**config.mk**
```make
export PLATFORM = asap7
export DESIGN_NAME = m_ifetch_ctrl_flat
export DESIGN_NICKNAME = d
export VERILOG_FILES = /design/src/rtl/m_ifetch_ctrl_if.sv /design/src/rtl/m_ifetch_ctrl.sv /design/src/flat_wrapper.sv
export SDC_FILE = /design/constraint.sdc
export NUM_CORES = 1
export LEC_CHECK = 0
export ABC_AREA = 1
export BUFFER_PORTS_ARGS = -buffer_cell BUFx2_ASAP7_75t_R
export CAP_MARGIN = 5
export CORE_ASPECT_RATIO = 1.25
export CORE_MARGIN = 0.5
export CORE_UTILIZATION = 30
export CORNER = BC
export CTS_BUF_LIST = BUFx2_ASAP7_75t_R BUFx4_ASAP7_75t_R BUFx8_ASAP7_75t_R
export DETAILED_ROUTE_END_ITERATION = 7
export GPL_TIMING_DRIVEN = 0
export PLACE_DENSITY = 0.61
export SLEW_MARGIN = 0
export SYNTH_ARGS = -nofsm -noshare
export SYNTH_HDL_FRONTEND = slang
export SYNTH_SLANG_ARGS = --single-unit
```
**constraint.sdc**
```tcl
# times in ps, capacitances in fF
create_clock -name clk -period 320 [get_ports clk]
set_input_delay 32 -clock clk [delete_from_list [all_inputs] [get_ports clk]]
set_output_delay 32 -clock clk [all_outputs]
set_load 2 [all_outputs]
```
**src/rtl/m_ifetch_ctrl_if.sv**
```systemverilog
// m_ifetch_ctrl_if: instruction memory read request/acknowledge bus
interface m_ifetch_ctrl_if;
  logic        mem_req;
  logic [29:0] mem_adr;
  logic        mem_ack;
  logic [31:0] mem_dat;
  modport master (output mem_req, mem_adr, input mem_ack, mem_dat);
  modport slave (input mem_req, mem_adr, output mem_ack, mem_dat);
endinterface

```
**src/rtl/m_ifetch_ctrl.sv**
```systemverilog
// m_ifetch_ctrl: prefetching instruction fetch sequencer feeding the operation register
module m_ifetch_ctrl #(
  parameter int          DEPTH    = 2,
  parameter logic [31:0] RESET_PC = 32'h0000_0000
) (
  input  logic                  clk,
  input  logic                  rst_n,
  input  logic                  corerunning,
  input  logic                  redirect,
  input  logic [31:0]           redirect_pc,
  input  logic                  instr_done,
  m_ifetch_ctrl_if.master       mem,
  output logic                  opreg_load,
  output logic [31:0]           opreg_di,
  output logic                  instr_valid,
  output logic [31:0]           fetch_pc
);
  localparam int AW = $clog2(DEPTH);
  localparam logic [AW:0] FULL = (AW+1)'(DEPTH);
  localparam logic [1:0] S_IDLE = 2'd0;
  localparam logic [1:0] S_REQ  = 2'd1;
  localparam logic [1:0] S_KILL = 2'd2;

  logic [1:0]    state_q, state_d;
  logic [31:0]   fa_q, fa_d;
  logic [29:0]   radr_q, radr_d;
  logic [AW-1:0] rd_ptr_q, rd_ptr_d, wr_ptr_q, wr_ptr_d;
  logic [AW:0]   cnt_q, cnt_d, cnt_after;
  logic          valid_q, valid_d;
  logic [31:0]   fpc_q, fpc_d;
  logic [31:0]   adr_mem_q [DEPTH];
  logic [31:0]   dat_mem_q [DEPTH];
  logic          push, start;

  assign push        = (state_q == S_REQ) & mem.mem_ack & ~redirect;
  assign opreg_load  = corerunning & ~redirect & (cnt_q != '0) & (~valid_q | instr_done);
  assign opreg_di    = dat_mem_q[rd_ptr_q];
  assign cnt_after   = cnt_q + (AW+1)'(push) - (AW+1)'(opreg_load);
  assign mem.mem_req = state_q != S_IDLE;
  assign mem.mem_adr = (state_q == S_IDLE) ? fa_q[31:2] : radr_q;
  assign instr_valid = valid_q;
  assign fetch_pc    = fpc_q;

  // request sequencing: only one read outstanding, a redirected read is drained in KILL
  always_comb begin
    state_d = S_IDLE;
    case (state_q)
      S_IDLE:  state_d = (corerunning & ~redirect & (cnt_q < FULL)) ? S_REQ : S_IDLE;
      S_REQ:   state_d = ~mem.mem_ack ? (redirect ? S_KILL : S_REQ)
                       : (~redirect & corerunning & (cnt_after < FULL)) ? S_REQ : S_IDLE;
      S_KILL:  state_d = mem.mem_ack ? S_IDLE : S_KILL;
      default: state_d = S_IDLE;
    endcase
  end

  // fetch address, latched request address, FIFO pointers and operation register tracking
  always_comb begin
    start    = (state_d == S_REQ) & ((state_q != S_REQ) | mem.mem_ack);
    fa_d     = redirect ? (redirect_pc & ~32'h3) : push ? fa_q + 32'd4 : fa_q;
    radr_d   = start ? fa_d[31:2] : radr_q;
    cnt_d    = redirect ? '0 : cnt_after;
    rd_ptr_d = redirect ? '0 : rd_ptr_q + AW'(opreg_load);
    wr_ptr_d = redirect ? '0 : wr_ptr_q + AW'(push);
    valid_d  = redirect ? 1'b0 : opreg_load ? 1'b1 : (instr_done & (cnt_q == '0)) ? 1'b0 : valid_q;
    fpc_d    = opreg_load ? adr_mem_q[rd_ptr_q] : fpc_q;
  end

  // control state with asynchronous reset
  always_ff @(posedge clk or negedge rst_n) begin
    if (!rst_n) begin
      state_q  <= S_IDLE;
      fa_q     <= RESET_PC;
      radr_q   <= RESET_PC[31:2];
      cnt_q    <= '0;
      rd_ptr_q <= '0;
      wr_ptr_q <= '0;
      valid_q  <= 1'b0;
      fpc_q    <= RESET_PC;
    end else begin
      state_q  <= state_d;
      fa_q     <= fa_d;
      radr_q   <= radr_d;
      cnt_q    <= cnt_d;
      rd_ptr_q <= rd_ptr_d;
      wr_ptr_q <= wr_ptr_d;
      valid_q  <= valid_d;
      fpc_q    <= fpc_d;
    end
  end

  // prefetch storage needs no reset: entries are only read when counted valid
  always_ff @(posedge clk) begin
    if (push) begin
      adr_mem_q[wr_ptr_q] <= fa_q;
      dat_mem_q[wr_ptr_q] <= mem.mem_dat;
    end
  end
endmodule
```
**src/flat_wrapper.sv**
```systemverilog
// flat-port wrapper written by rule: the top's interface ports become plain ports
module m_ifetch_ctrl_flat 
#(
  parameter int          DEPTH    = 2,
  parameter logic [31:0] RESET_PC = 32'h0000_0000
)
  (clk, rst_n, corerunning, redirect, redirect_pc, instr_done, opreg_load, opreg_di, instr_valid, fetch_pc, mem_mem_req, mem_mem_adr, mem_mem_ack, mem_mem_dat);
  m_ifetch_ctrl_if mem_i ();
  input  logic clk;
  input  logic rst_n;
  input  logic corerunning;
  input  logic redirect;
  input  logic [31:0] redirect_pc;
  input  logic instr_done;
  output logic opreg_load;
  output logic [31:0] opreg_di;
  output logic instr_valid;
  output logic [31:0] fetch_pc;
  output wire logic [$bits(mem_i.mem_req)-1:0] mem_mem_req;
  output wire logic [$bits(mem_i.mem_adr)-1:0] mem_mem_adr;
  input wire logic [$bits(mem_i.mem_ack)-1:0] mem_mem_ack;
  input wire logic [$bits(mem_i.mem_dat)-1:0] mem_mem_dat;
  assign mem_mem_req = mem_i.mem_req;
  assign mem_mem_adr = mem_i.mem_adr;
  assign mem_i.mem_ack = mem_mem_ack;
  assign mem_i.mem_dat = mem_mem_dat;
  m_ifetch_ctrl #(.DEPTH(DEPTH), .RESET_PC(RESET_PC)) u_core (.clk(clk), .rst_n(rst_n), .corerunning(corerunning), .redirect(redirect), .redirect_pc(redirect_pc), .instr_done(instr_done), .mem(mem_i), .opreg_load(opreg_load), .opreg_di(opreg_di), .instr_valid(instr_valid), .fetch_pc(fetch_pc));
endmodule
```
== After elaboration in Yosys (flattened, before gate mapping) ==
Memories as Yosys holds them, arrays and structs flattened. A register that Yosys moved wholly into a read port is not among the register bits.
Index checks and enable logic that the tools add are counted.
Word-level totals
  bits in registers: 69
  memory bits (writable): 128
  input bits: 70
  output and inout bits: 97
  word-level logic and storage cells: 58
  memories: 2
Cells by class
  add/subtract/negate cells: 5
  order comparisons: 2
  equality and inequality tests: 4
  muxes and demuxes: 17
  bitwise operators: 13
  reductions and logical operators: 7
Memory list
  u_core.adr_mem_q: words 2, bits a word 32, read ports 1, clocked after memory_dff 1, wr ports 1, line m_ifetch_ctrl.sv:31  | logic [31:0] adr_mem_q [DEPTH];
  u_core.dat_mem_q: words 2, bits a word 32, read ports 1, clocked after memory_dff 0, wr ports 1, line m_ifetch_ctrl.sv:32  | logic [31:0] dat_mem_q [DEPTH];
Operator list (number)
  $mux W32: 2
  $add A32 B3 Y32 const B: 1
  $mux W30: 1
  $and A1 B1 Y1: 9
  $mux W1: 9
  $mux W2: 4
  $pmux W2 S3: 1
  $reduce_bool A2 Y1: 3
  $eq A2 B1 Y1 const B: 2
  $logic_not A2 Y1: 2
  $lt A2 B2 Y1 const B: 2
  $reduce_bool A3 Y1: 1
  $add A1 B1 Y1: 2
  $add A2 B1 Y2: 1
  $eq A2 B2 Y1 const B: 1
  $ne A2 B1 Y1 const B: 1
  $not A1 Y1: 2
  $or A1 B1 Y1: 2
  $sub A2 B1 Y2: 1
  $logic_not A1 Y1: 1

== Depth between registers and ports, before layout ==
Gate-level depths: netlist of run 1.
  depth in word-level cells: 12
  depth in mapped cells: 12
  gate-level depth less buffers: 12

== Worst setup path after synthesis of run 1 ==
OpenSTA, ideal clock, no wires.
  kind: register -> register
  start point: register u_core.state_q[1]
  end point: memory u_core.adr_mem_q[1][31]
  setup time: 15.1 ps
  arrival time: 203.3 ps
  data required time: 304.9 ps
  setup slack: 101.6 ps
  cell stages (with the launch flop): 10
  buffers on the path: 3
  clock period less this slack: 218.4 ps
  cell sequence: DFFASRHQNx1 -> INVx2 -> NOR2x2 -> NAND2x2 -> BUFx12f -> INVx6 -> NAND2x1 -> BUFx2 -> BUFx2 -> OA21x2
On the way
  longest elaborated chain between the ends: 5
RTL lines
  start, declared: line m_ifetch_ctrl.sv:24  | logic [1:0] state_q, state_d;
  start signal, assigned: line m_ifetch_ctrl.sv:80  | state_q <= state_d;
  $eq A2 B1 Y1: line m_ifetch_ctrl.sv:35  | assign push = (state_q == S_REQ) & mem.mem_ack & ~redirect;
  $and A1 B1 Y1 (2 in a row): line m_ifetch_ctrl.sv:35
  $mux W1: line m_ifetch_ctrl.sv:93  | if (push) begin
  $mux W1 (not written as such): line m_ifetch_ctrl.sv:94  | adr_mem_q[wr_ptr_q] <= fa_q;
  end, declared: line m_ifetch_ctrl.sv:31
Every way passes these cells.

== Worst setup path in the final report of run 1 ==
  start point: register u_core.cnt_q[0]
  end point: output opreg_load
On the way
  longest elaborated chain between the ends: 3
RTL lines
  start, declared: line m_ifetch_ctrl.sv:28  | logic [AW:0] cnt_q, cnt_d, cnt_after;
  start signal, assigned: line m_ifetch_ctrl.sv:83  | cnt_q <= cnt_d;
  $reduce_bool A2 Y1: line m_ifetch_ctrl.sv:36  | assign opreg_load = corerunning & ~redirect & (cnt_q != '0) & (~valid_q | instr_done);
  $and A1 B1 Y1 (2 in a row): line m_ifetch_ctrl.sv:36
  end, declared: line flat_wrapper.sv:15  | output logic opreg_load;
Every way passes these cells.

==> results.md, run 1 <==
- Status: finished, final reports clean
- GP Congestion: 0.580
- DRT iter0 DRCs: 176
- Final hold vios: 0
- Final setup fails: 0
- CP max FO: 10
- Footprint of the multi-input gates: 75.6 µm²
- M3 wire len: 1930 µm
- Fmax: 3.50 GHz
- Die Ht: 27.2 µm
- Num CTS Buffers: 27
- Req. time, crit path: 288 ps
- Post-synthesis sequential area ratio: 44.4%
- Length of routed wiring on M2: 1560 µm
- Setup_tns: 0 ps
- DIE AREA: 595 µm²
- Leak: 106 nW
- Share of cells above drive strength 1: 30.5%
- DRC: 0
- Post-CTS setup buffers: 0
- H-tree depth: 1
- DRT Wirelength: 3900 µm
- I/O Buffers: 161
- Post-layout min period: 286 ps
- Worst-Margin Slew: 103 ps
- Ports: 167
- CP Capture Type: output port
- Netlist cell types: 34
- First-pass GRT wire length: 6060 µm
- Kind of critical path: register to output port
- Synth top area cells: DFFASRHQNx1, DFFHQNx1, NOR2x1, AO21x1, NAND2x1
- Mapped cell area: 164 µm²
- WL/cell: 2.05 µm
- Clock skew: 4.45 ps
- Worst flop-to-flop path startpoint: u_core.state_q[1]
- RSZ-0062 raised after global routing: false
- Clock Sink Count: 221
- Std-Cell Rows: 96
- # fillers: 2749
- Commonest non-fill, non-tap cells in the layout: BUFx2, NOR2x1, INVx1
- Synth top area share: 22.4%
- Gr ovfl total: 0
- CTS tree: done
- Max IR drop VDD: 5.56 mV
- Detailed-route via count: 11940
- Nets@finish: 1761
- GRT Total Usage: 8.00%
- Critical Path Start: u_core.cnt_q[0]
- Seq cells post-synth: 221
- Hold Crit Class: input port to register
- CTS max path bufs: 3
- Post-layout util: 37.1%
- Mapped Avg Cell Area: 0.127 µm²
- Core region area: 540 µm²
- DR WL M4: 314 µm
- Via density: 6.28
- Post-synth top area cell: DFFASRHQNx1
- First-pass detailed-route iteration total: 4
- DPL Wire Length: 2940 µm
- Commonest non-fill, non-tap cell in the layout: BUFx2
- Root buf cell: BUFx8
- Reported max-cap violation count: 0
- ANT cells: 0
- Clock latency on the worst-skew pair: 64 ps
- YS warnings: 1
- Final Cycle Share: 89.2%
- PwrDens: 19500 nW/µm²
- Number of global-route vias before repair: 11314
- Initial Utilization: 30.4%
- Die width: 21.9 µm
- Reg area: 72.9 µm²
- Setup crit start kind: register
- HP Start: redirect_pc[24]
- Area Growth Syn to Fin: 22.2%
- ANT nets after route: 0
- Mapped Cells: 1298
- Largest net degree at the start of global routing: 39
- Clk pin slew, worst setup/hold paths: 13 ps
- Slew HR: 68.0%
- Slew Limit Fails: 0
- Arrival time at the worst endpoint: 254 ps
-- cells in the mapped netlist --
cell type    count
NOR2x1         236
INVx1          210
AO21x1         199
DFFHQNx1       124
NAND2x1        110
DFFASRHQNx1     97
OA21x2          74
OAI21x1         71
BUFx2           61
AND2x2          17
XOR2x2          14
AOI21x1         12
AND3x1          11
NAND3x1          9
OA22x2           7
NOR2x2           6
BUFx3            5
INVx2            5
BUFx6f           4
NAND2x2          4
NOR3x1           3
OR2x2            3
OR4x1            3
AND4x1           2
BUFx5            2
AO32x1           1
BUFx12f          1
INVx6            1
NOR3x2           1
OA211x2          1
TIEHIx1          1
TIELOx1          1
XNOR2x2          1
XOR2x1           1
-- critical path, stage by stage (launching register included) --
cell         delay [ps]
DFFASRHQNx1          59
NAND2x1              25
INVx1                14
NOR2x1               32
BUFx2                33
BUFx2                20
-- flip-flops by register name, summed over array words and instances, names as in the netlist --
name,count
u_core.dat_mem_q,64
u_core.instr_valid,1
u_core.adr_mem_q,60
u_core.fa_q,30
u_core.radr_q,30
u_core.wr_ptr_q,1
u_core.fetch_pc,30
u_core.state_q,2
u_core.cnt_q,2
u_core.rd_ptr_q,1
-- metrics by stage --
stage	instances	power (mW)	hold WS [ps]	cell area, µm²	worst slack, ps
CTS	1901	3.94	0.199	201	31.5
finish	1901	3.92	4.34	201	34.4
global route	1901	4.06	1.30	201	24.0
detailed placement	1750	3.05	45.0	186	67.8
global placement	1748	3.04	44.5	186	69.2
floorplan	1395	2.71	15.1	168	102
-- timing repair --
item | in CTS | in global routing
hold endpoints to repair | 156 | 0
resized for setup | 0 | 0
hold buffers | 104 | 0
-- path summary, 6_finish.rpt --
path,to,slack (ps),cells past startpoint
worst min-delay path,u_core.fa_q[24],4,5
worst max-delay path,opreg_load,34,5
max in group asynchronous,u_core.fetch_pc[30],248,4
worst min register to register,u_core.radr_q[6],45,3
worst max register to register,u_core.adr_mem_q[1][31],69,9
min in group asynchronous,u_core.fetch_pc[15],7,3
-- logic make-up (layout without fill, tap and decap cells) --
| family | after synthesis | after routing | share of synthesized area [%] |
|---|---|---|---|
| DFF | 221 | 221 | 44.4 |
| and+or+nand+nor | 405 | 405 | 22.6 |
| other | 2 | 99 | 0.0533 |
| buffers and inverters | 289 | 603 | 9.47 |
| AOI/OAI and AO/OA | 365 | 365 | 21.9 |
| xor gates and xnor gates | 16 | 16 | 1.57 |
-- cell type report --
class	instances	area share, %
timing repair buffer	267	9.95
tap	192	2.79
clock buffer	43	3.19
inverter	216	4.78
sequential	221	36.3
tie	99	2.16
multi-input combinational	786	37.7
buffer	73	2.97
clock inverter	4	0.131
-- power breakdown --
group	internal, mW	total [mW]	switching (mW)
logic	0.696	1.32	0.622
clock network	0.497	0.878	0.381
registers	1.49	1.72	0.233
total	2.68	3.92	1.24
-- layer usage --
metal | share of wire (%) | track usage, %
M4 | 8.1 | 1.65
M3 | 49 | 16.6
M5 | 2.5 | 1.59
M7 | 0 | 0
M6 | 0 | 0
M2 | 40 | 19.0
Note: power is estimated with default switching activity, not from simulation.
==> run 2, diff against run 1 <==
CTS_BUF_LIST = not set   (was BUFx2_ASAP7_75t_R BUFx4_ASAP7_75t_R BUFx8_ASAP7_75t_R)
==> run 2 against run 1 <==
Compared with the run above:
- first-iteration DRC count rose by 11%
- sequential power about the same
- non-clock buffer count rose by 2
- combinational power is essentially flat
- clock power fell by 1%
- cell count down 1.1%
- core utilization decreased by 0.11 points
- critical path type unchanged
- largest cell class unchanged
- highest routed layer unchanged
==> results.md, run 2 (synthesized netlist as in run 1, its figures left out) <==
- Die Ht: 27.2 µm (unchanged)
- Area Growth Syn to Fin: 21.8% (was 22.2%)
- Delay-heaviest family, CP: buffers and inverters (unchanged)
- Status: finished, final reports clean (unchanged)
- Ports: 167 (unchanged)
- Hold Crit Class: input port to register (unchanged)
- Pwr Total: 3.90 mW (was 3.92 mW)
- ANT nets after route: 0 (unchanged)
- Num CTS Buffers: 14 (was 27)
- Final hold vios: 0 (unchanged)
- DRT Wirelength: 3880 µm (was 3900 µm)
- Dpl cells: 1750 (unchanged)
- DRT iter0 DRCs: 195 (was 176)
- Largest net degree at the start of global routing: 39 (unchanged)
- CP Capture Type: output port (unchanged)
- ANT cells: 0 (unchanged)
- Worst path slowest cell: DFFASRHQNx1 (unchanged)
- Post-cts resize count: 0 (unchanged)
- HP Start: redirect_pc[5] (was redirect_pc[24])
- Top reg by flops: u_core.dat_mem_q (unchanged)
- Worst flop-to-flop path startpoint: u_core.state_q[1] (unchanged)
- Clock Sink Count: 221 (unchanged)
- Initial Utilization: 30.4% (unchanged)
- Nets@finish: 1750 (was 1761)
- Clk pin slew, worst setup/hold paths: 15 ps (was 13 ps)
- Max reg flops: 64 (unchanged)
- Max IR drop VDD: 8.63 mV (was 5.56 mV)
- Post-layout min period: 288 ps (was 286 ps)
- Final setup fails: 0 (unchanged)
- Setup_tns: 0 ps (unchanged)
- Setup crit start kind: register (unchanged)
- Number of global-route vias before repair: 11154 (was 11314)
- Req. time, crit path: 288 ps (about the same)
- DPL Wire Length: 2940 µm (unchanged)
- Clock skew: 6.46 ps (was 4.45 ps)
- DIE AREA: 595 µm² (unchanged)
- WHS Path Cells: 5 (unchanged)
- Reg2Reg Depth: 10 (was 9)
- Setup slack after layout: 32.4 ps (was 34.4 ps)
- Worst path bufs/invs: 3 (unchanged)
- WHS Endpoint: u_core.radr_q[3] (was u_core.fa_q[24])
- DR WL M4: 276 µm (was 314 µm)
- First-pass detailed-route iteration total: 3 (was 4)
- CTS tree: done (unchanged)
- PwrDens: 19500 nW/µm² (about the same)
- # fillers: 2723 (was 2749)
- R2R Setup Slk: 70 ps (was 69 ps)
- RR Endpoint: u_core.adr_mem_q[1][30] (was u_core.adr_mem_q[1][31])
- Die width: 21.9 µm (unchanged)
- Fmax: 3.48 GHz (was 3.50 GHz)
- Pre-CTS setup slack: 67.8 ps (unchanged)
- RSZ-0062 raised after global routing: false (unchanged)
- Clock latency on the worst-skew pair: 65 ps (was 64 ps)
- WL/cell: 2.06 µm (was 2.05 µm)
- Share of cells above drive strength 1: 29.6% (was 30.5%)
- GP Congestion: 0.580 (unchanged)
- Detailed-route via count: 11838 (was 11940)
- Post-Layout Cell Count: 1880 (was 1901)
- Commonest non-fill, non-tap cells in the layout: BUFx2, NOR2x1, INVx1 (unchanged)
- Length of routed wiring on M2: 1570 µm (was 1560 µm)
- GRT Total Usage: 7.92% (was 8.00%)
- CP dominant cell by count: BUFx2 (unchanged)
- CP max stage delay: 59 ps (about the same)
- Core region area: 540 µm² (unchanged)
- Top Registers: u_core.dat_mem_q x64, u_core.adr_mem_q x60 (unchanged)
- DRC: 0 (unchanged)
- Leak: 106 nW (about the same)
- Std-Cell Rows: 96 (unchanged)
- I/O Buffers: 161 (unchanged)
- Worst-Margin Slew: 106 ps (was 103 ps)
- Final Cycle Share: 89.9% (was 89.2%)
- CP max FO: 10 (unchanged)
- H-tree depth: 1 (unchanged)
- Root buf cell: BUFx8 (unchanged)
- Commonest non-fill, non-tap cell in the layout: BUFx2 (unchanged)
- Kind of critical path: register to output port (unchanged)
- Reported max-cap violation count: 0 (unchanged)
- Slew HR: 66.8% (was 68.0%)
- M3 wire len: 1940 µm (was 1930 µm)
- Gr ovfl total: 0 (unchanged)
- Slew Limit Fails: 0 (unchanged)
- CTS max path bufs: 3 (unchanged)
- First-pass GRT wire length: 5990 µm (was 6060 µm)
- Footprint of the multi-input gates: 75.6 µm² (unchanged)
- Via density: 6.30 (was 6.28)
- Cell Chain, Critical Path: NAND2x1 > INVx1 > NOR2x1 > BUFx2 > BUFx2 (unchanged)
- Reg area: 72.9 µm² (unchanged)
- Arrival time at the worst endpoint: 256 ps (was 254 ps)
## run 2: worst reg2reg max path: stages (launching register included)
cell and delay (ps):
DFFASRHQNx1 52, INVx2 12, NOR2x2 13, NAND2x2 18
BUFx12f 19, INVx6 13, NAND2x1 22, BUFx2 33
BUFx2 35, NAND2x1 13, OA21x2 14
## run 2: power by group
part	internal [mW]	total (mW)	switching (mW)
Clock	0.475	0.865	0.389
Combinational	0.696	1.32	0.621
Sequential	1.48	1.72	0.233
## run 2: how the worst max path moves through the flow
stage,end,slack [ps],cells after the start,from
after detailed placement,u_core.adr_mem_q[1][31],68,9,u_core.state_q[1]
after CTS,opreg_load,32,5,u_core.cnt_q[0]
after global placement,u_core.adr_mem_q[1][31],69,9,u_core.state_q[1]
after global routing,opreg_load,21,5,u_core.cnt_q[0]
after floorplan,u_core.adr_mem_q[1][31],102,9,u_core.state_q[1]
final,opreg_load,32,5,u_core.cnt_q[0]
## run 2: layout make-up
type | instances | area share [%]
buffer | 73 | 2.98
clock buffer | 21 | 2.70
clock inverter | 3 | 0.255
inverter | 216 | 4.80
multi-input combinational | 786 | 37.8
sequential | 221 | 36.5
tap | 192 | 2.80
tie | 99 | 2.16
timing repair buffer | 269 | 10.0
## run 2: what timing repair did
item                      in CTS  in global routing
setup buffers                  0                  0
hold endpoints to repair     156                  2
hold buffers                 104                  2
## run 2: metal layers
metal,vias up,GRT usage (%),part of all wire [%]
M1,4681,-,-
M2,6518,18.9,40
M3,542,16.7,50
M4,97,1.35,7.1
M5,0,1.45,2.3
M6,0,0,0
M7,-,0,0
## run 2: stage by stage
stage | cell area (µm²) | hold slack [ps] | util, %
after CTS | 200 | 0.506 | 37.0
after detailed placement | 186 | 45.0 | 34.5
after floorplan | 168 | 15.1 | -
after global routing | 200 | 0.106 | 37.0
after global placement | 186 | 44.5 | 34.4
final | 200 | 3.37 | 37.0
==> run 3, diff against run 2 <==
CORE_ASPECT_RATIO = not set   (was 1.25)
clock period = 375 ps   (was 320 ps; I/O delays follow)
==> run 3 against run 2 <==
Compared with the run above:
- combinational power down 14%
- core utilization is 0.35 points lower
- critical path depth grew 1
- setup slack gained 56 ps
- clock power down 17%
- clock skew is 0.16 ps lower
- routed wire length increased by 1.5%
- sequential power is 15% lower
- non-clock buffer count decreased by 6
- hold slack lost 0.091 ps
- power down 15%
- global-route usage rose by 0.052 points
- highest routed layer unchanged
==> results.md, run 3 (synthesized netlist as in run 1, its figures left out) <==
- Slew HR: 63.9% (was 66.8%)
- DRT iter0 DRCs: 182 (was 195)
- Nets@finish: 1745 (was 1750)
- Final Cycle Share: 76.4%
- Arrival time at the worst endpoint: 249 ps (was 256 ps)
- RSZ-0062 raised after global routing: false (unchanged)
- Reg area: 72.9 µm² (unchanged)
- R2R Setup Slk: 127 ps (was 70 ps)
- Die width: 24.4 µm (was 21.9 µm)
- Clock Sink Count: 221 (unchanged)
- Post-layout min period: 286 ps
- Initial Utilization: 30.3% (was 30.4%)
- Reg2Reg Depth: 9 (was 10)
- Largest net degree at the start of global routing: 41 (was 39)
- Max IR drop VDD: 4.55 mV (was 8.63 mV)
- GRT Total Usage: 7.97% (was 7.92%)
- Pre-CTS setup slack: 127 ps (was 67.8 ps)
- DRT Wirelength: 3940 µm (was 3880 µm)
- WHS Path Cells: 4 (was 5)
- Final setup fails: 0 (unchanged)
- Pwr Total: 3.31 mW (was 3.90 mW)
- Footprint of the multi-input gates: 75.6 µm² (unchanged)
- Fmax: 3.49 GHz
- ANT cells: 0 (unchanged)
- Setup crit start kind: register (unchanged)
- RR Endpoint: u_core.adr_mem_q[1][31] (was u_core.adr_mem_q[1][30])
- I/O Buffers: 161 (unchanged)
- Num CTS Buffers: 15 (was 14)
- Final hold vios: 0 (unchanged)
- DPL Wire Length: 2900 µm (was 2940 µm)
- WHS Endpoint: u_core.fa_q[25] (was u_core.radr_q[3])
- HP Start: redirect_pc[25] (was redirect_pc[5])
- Gr ovfl total: 0 (unchanged)
- Hold Crit Class: input port to register (unchanged)
- Std-Cell Rows: 86 (was 96)
- WL/cell: 2.12 µm (was 2.06 µm)
- Post-cts resize count: 0 (unchanged)
- DIE AREA: 595 µm² (about the same)
- Ports: 167 (unchanged)
- Area after DPL: 186 µm² (about the same)
- Top reg by flops: u_core.dat_mem_q (unchanged)
- Root buf cell: BUFx8 (unchanged)
- Setup slack after layout: 88.5 ps (was 32.4 ps)
- CP Capture Type: output port (unchanged)
- Worst-Margin Slew: 116 ps (was 106 ps)
- Clock latency on the worst-skew pair: 66 ps (was 65 ps)
- Slew Limit Fails: 0 (unchanged)
- GP Congestion: 0.570 (was 0.580)
- Max reg flops: 64 (unchanged)
- Clk pin slew, worst setup/hold paths: 14 ps (was 15 ps)
- ANT nets after route: 0 (unchanged)
- CTS tree: done (unchanged)
- Worst flop-to-flop path startpoint: u_core.state_q[1] (unchanged)
- Status: finished, final reports clean (unchanged)
- First-pass GRT wire length: 5930 µm (was 5990 µm)
- CTS max path bufs: 3 (unchanged)
- Post-layout util: 36.7% (was 37.0%)
- Top Registers: u_core.dat_mem_q x64, u_core.adr_mem_q x60 (unchanged)
- CP max FO: 10 (unchanged)
- Leak: 105 nW (was 106 nW)
- Share of cells above drive strength 1: 29.5% (was 29.6%)
- DRC: 0 (unchanged)
- PwrDens: 16700 nW/µm² (was 19500 nW/µm²)
- Reported max-cap violation count: 0 (unchanged)
- Setup_tns: 0 ps (unchanged)
- Commonest non-fill, non-tap cell in the layout: BUFx2 (unchanged)
- # fillers: 2619 (was 2723)
- Commonest non-fill, non-tap cells in the layout: BUFx2, NOR2x1, INVx1 (unchanged)
- Via density: 6.41 (was 6.30)
- Die Ht: 24.4 µm (was 27.2 µm)
- Number of global-route vias before repair: 10881 (was 11154)
- First-pass detailed-route iteration total: 4 (was 3)
- H-tree depth: 1 (unchanged)
- Req. time, crit path: 338 ps (was 288 ps)
- Kind of critical path: register to output port (unchanged)
- Clock skew: 6.30 ps (was 6.46 ps)
- Area Growth Syn to Fin: 21.0% (was 21.8%)
- Core region area: 542 µm² (was 540 µm²)
- Finished Cell Area: 199 µm² (was 200 µm²)
- Post-CTS setup buffers: 0 (unchanged)
- Detailed-route via count: 11890 (was 11838)
==> run 3: cell count changes in the layout (fill, tap and decap cells not counted), sizes merged <==
cell | before | now
BUF | 363 | 355
INV | 218 | 223
CKINVDC | 1 | 0
==> run 3: how the worst max path moves through the flow <==
stage	cells past startpoint	startpoint	to	slack, ps
after floorplan	9	u_core.state_q[1]	u_core.adr_mem_q[1][31]	157
after global placement	9	u_core.state_q[1]	u_core.adr_mem_q[1][31]	130
after detailed placement	9	u_core.state_q[1]	u_core.adr_mem_q[1][31]	127
after CTS	5	u_core.cnt_q[0]	opreg_load	83
after global routing	5	u_core.cnt_q[0]	opreg_load	73
final	6	u_core.rd_ptr_q	opreg_di[16]	89
==> run 3: metal layers <==
| metal | vias to the layer above | GRT usage, % | wire length [µm] |
|---|---|---|---|
| M5 | 0 | 1.25 | 93 |
| M2 | 6464 | 20.2 | 1630 |
| M4 | 83 | 1.63 | 376 |
| M6 | 0 | 0 | 0 |
| M1 | 4672 | - | - |
| M7 | - | 0 | 0 |
| M3 | 671 | 15.7 | 1840 |
==> run 3: power by group <==
group          leakage (nW)  switching (mW)  internal [mW]
Combinational          71.1           0.535          0.593
Clock                  5.34           0.348          0.373
Sequential             28.9           0.199           1.27
==> run 3: what timing repair did <==
action                                  4_1_cts  5_1_grt
hold endpoints to repair                    149        2
hold buffers                                 98        2
endpoints found under the setup margin        0        0
==> run 3: metrics by stage <==
| step | std cells | hold slack [ps] |
|---|---|---|
| after floorplan | 1395 | 20.6 |
| after global placement | 1728 | 45.8 |
| after detailed placement | 1730 | 46.1 |
| after CTS | 1854 | 0.401 |
| after global routing | 1856 | 0.736 |
| final | 1856 | 3.28 |
==> run 3: area by class of cell <==
class                           count  share of cell area, %
Buffer                             73                   3.00
Clock buffer                       19                   2.44
Clock inverter                      7                  0.367
Inverter                          216                   4.83
Multi-Input combinational cell    786                   38.1
Sequential cell                   221                   36.7
Tap cell                          172                   2.52
Tie cell                           99                   2.18
Timing Repair Buffer              263                   9.90
==> run 3: worst max-delay path, stage by stage, from the launching register on <==
cell and delay (ps):
DFFASRHQNx1 39, BUFx2 23, BUFx2 33, BUFx2 37, NOR2x1 12, AO21x1 17, BUFx2 16
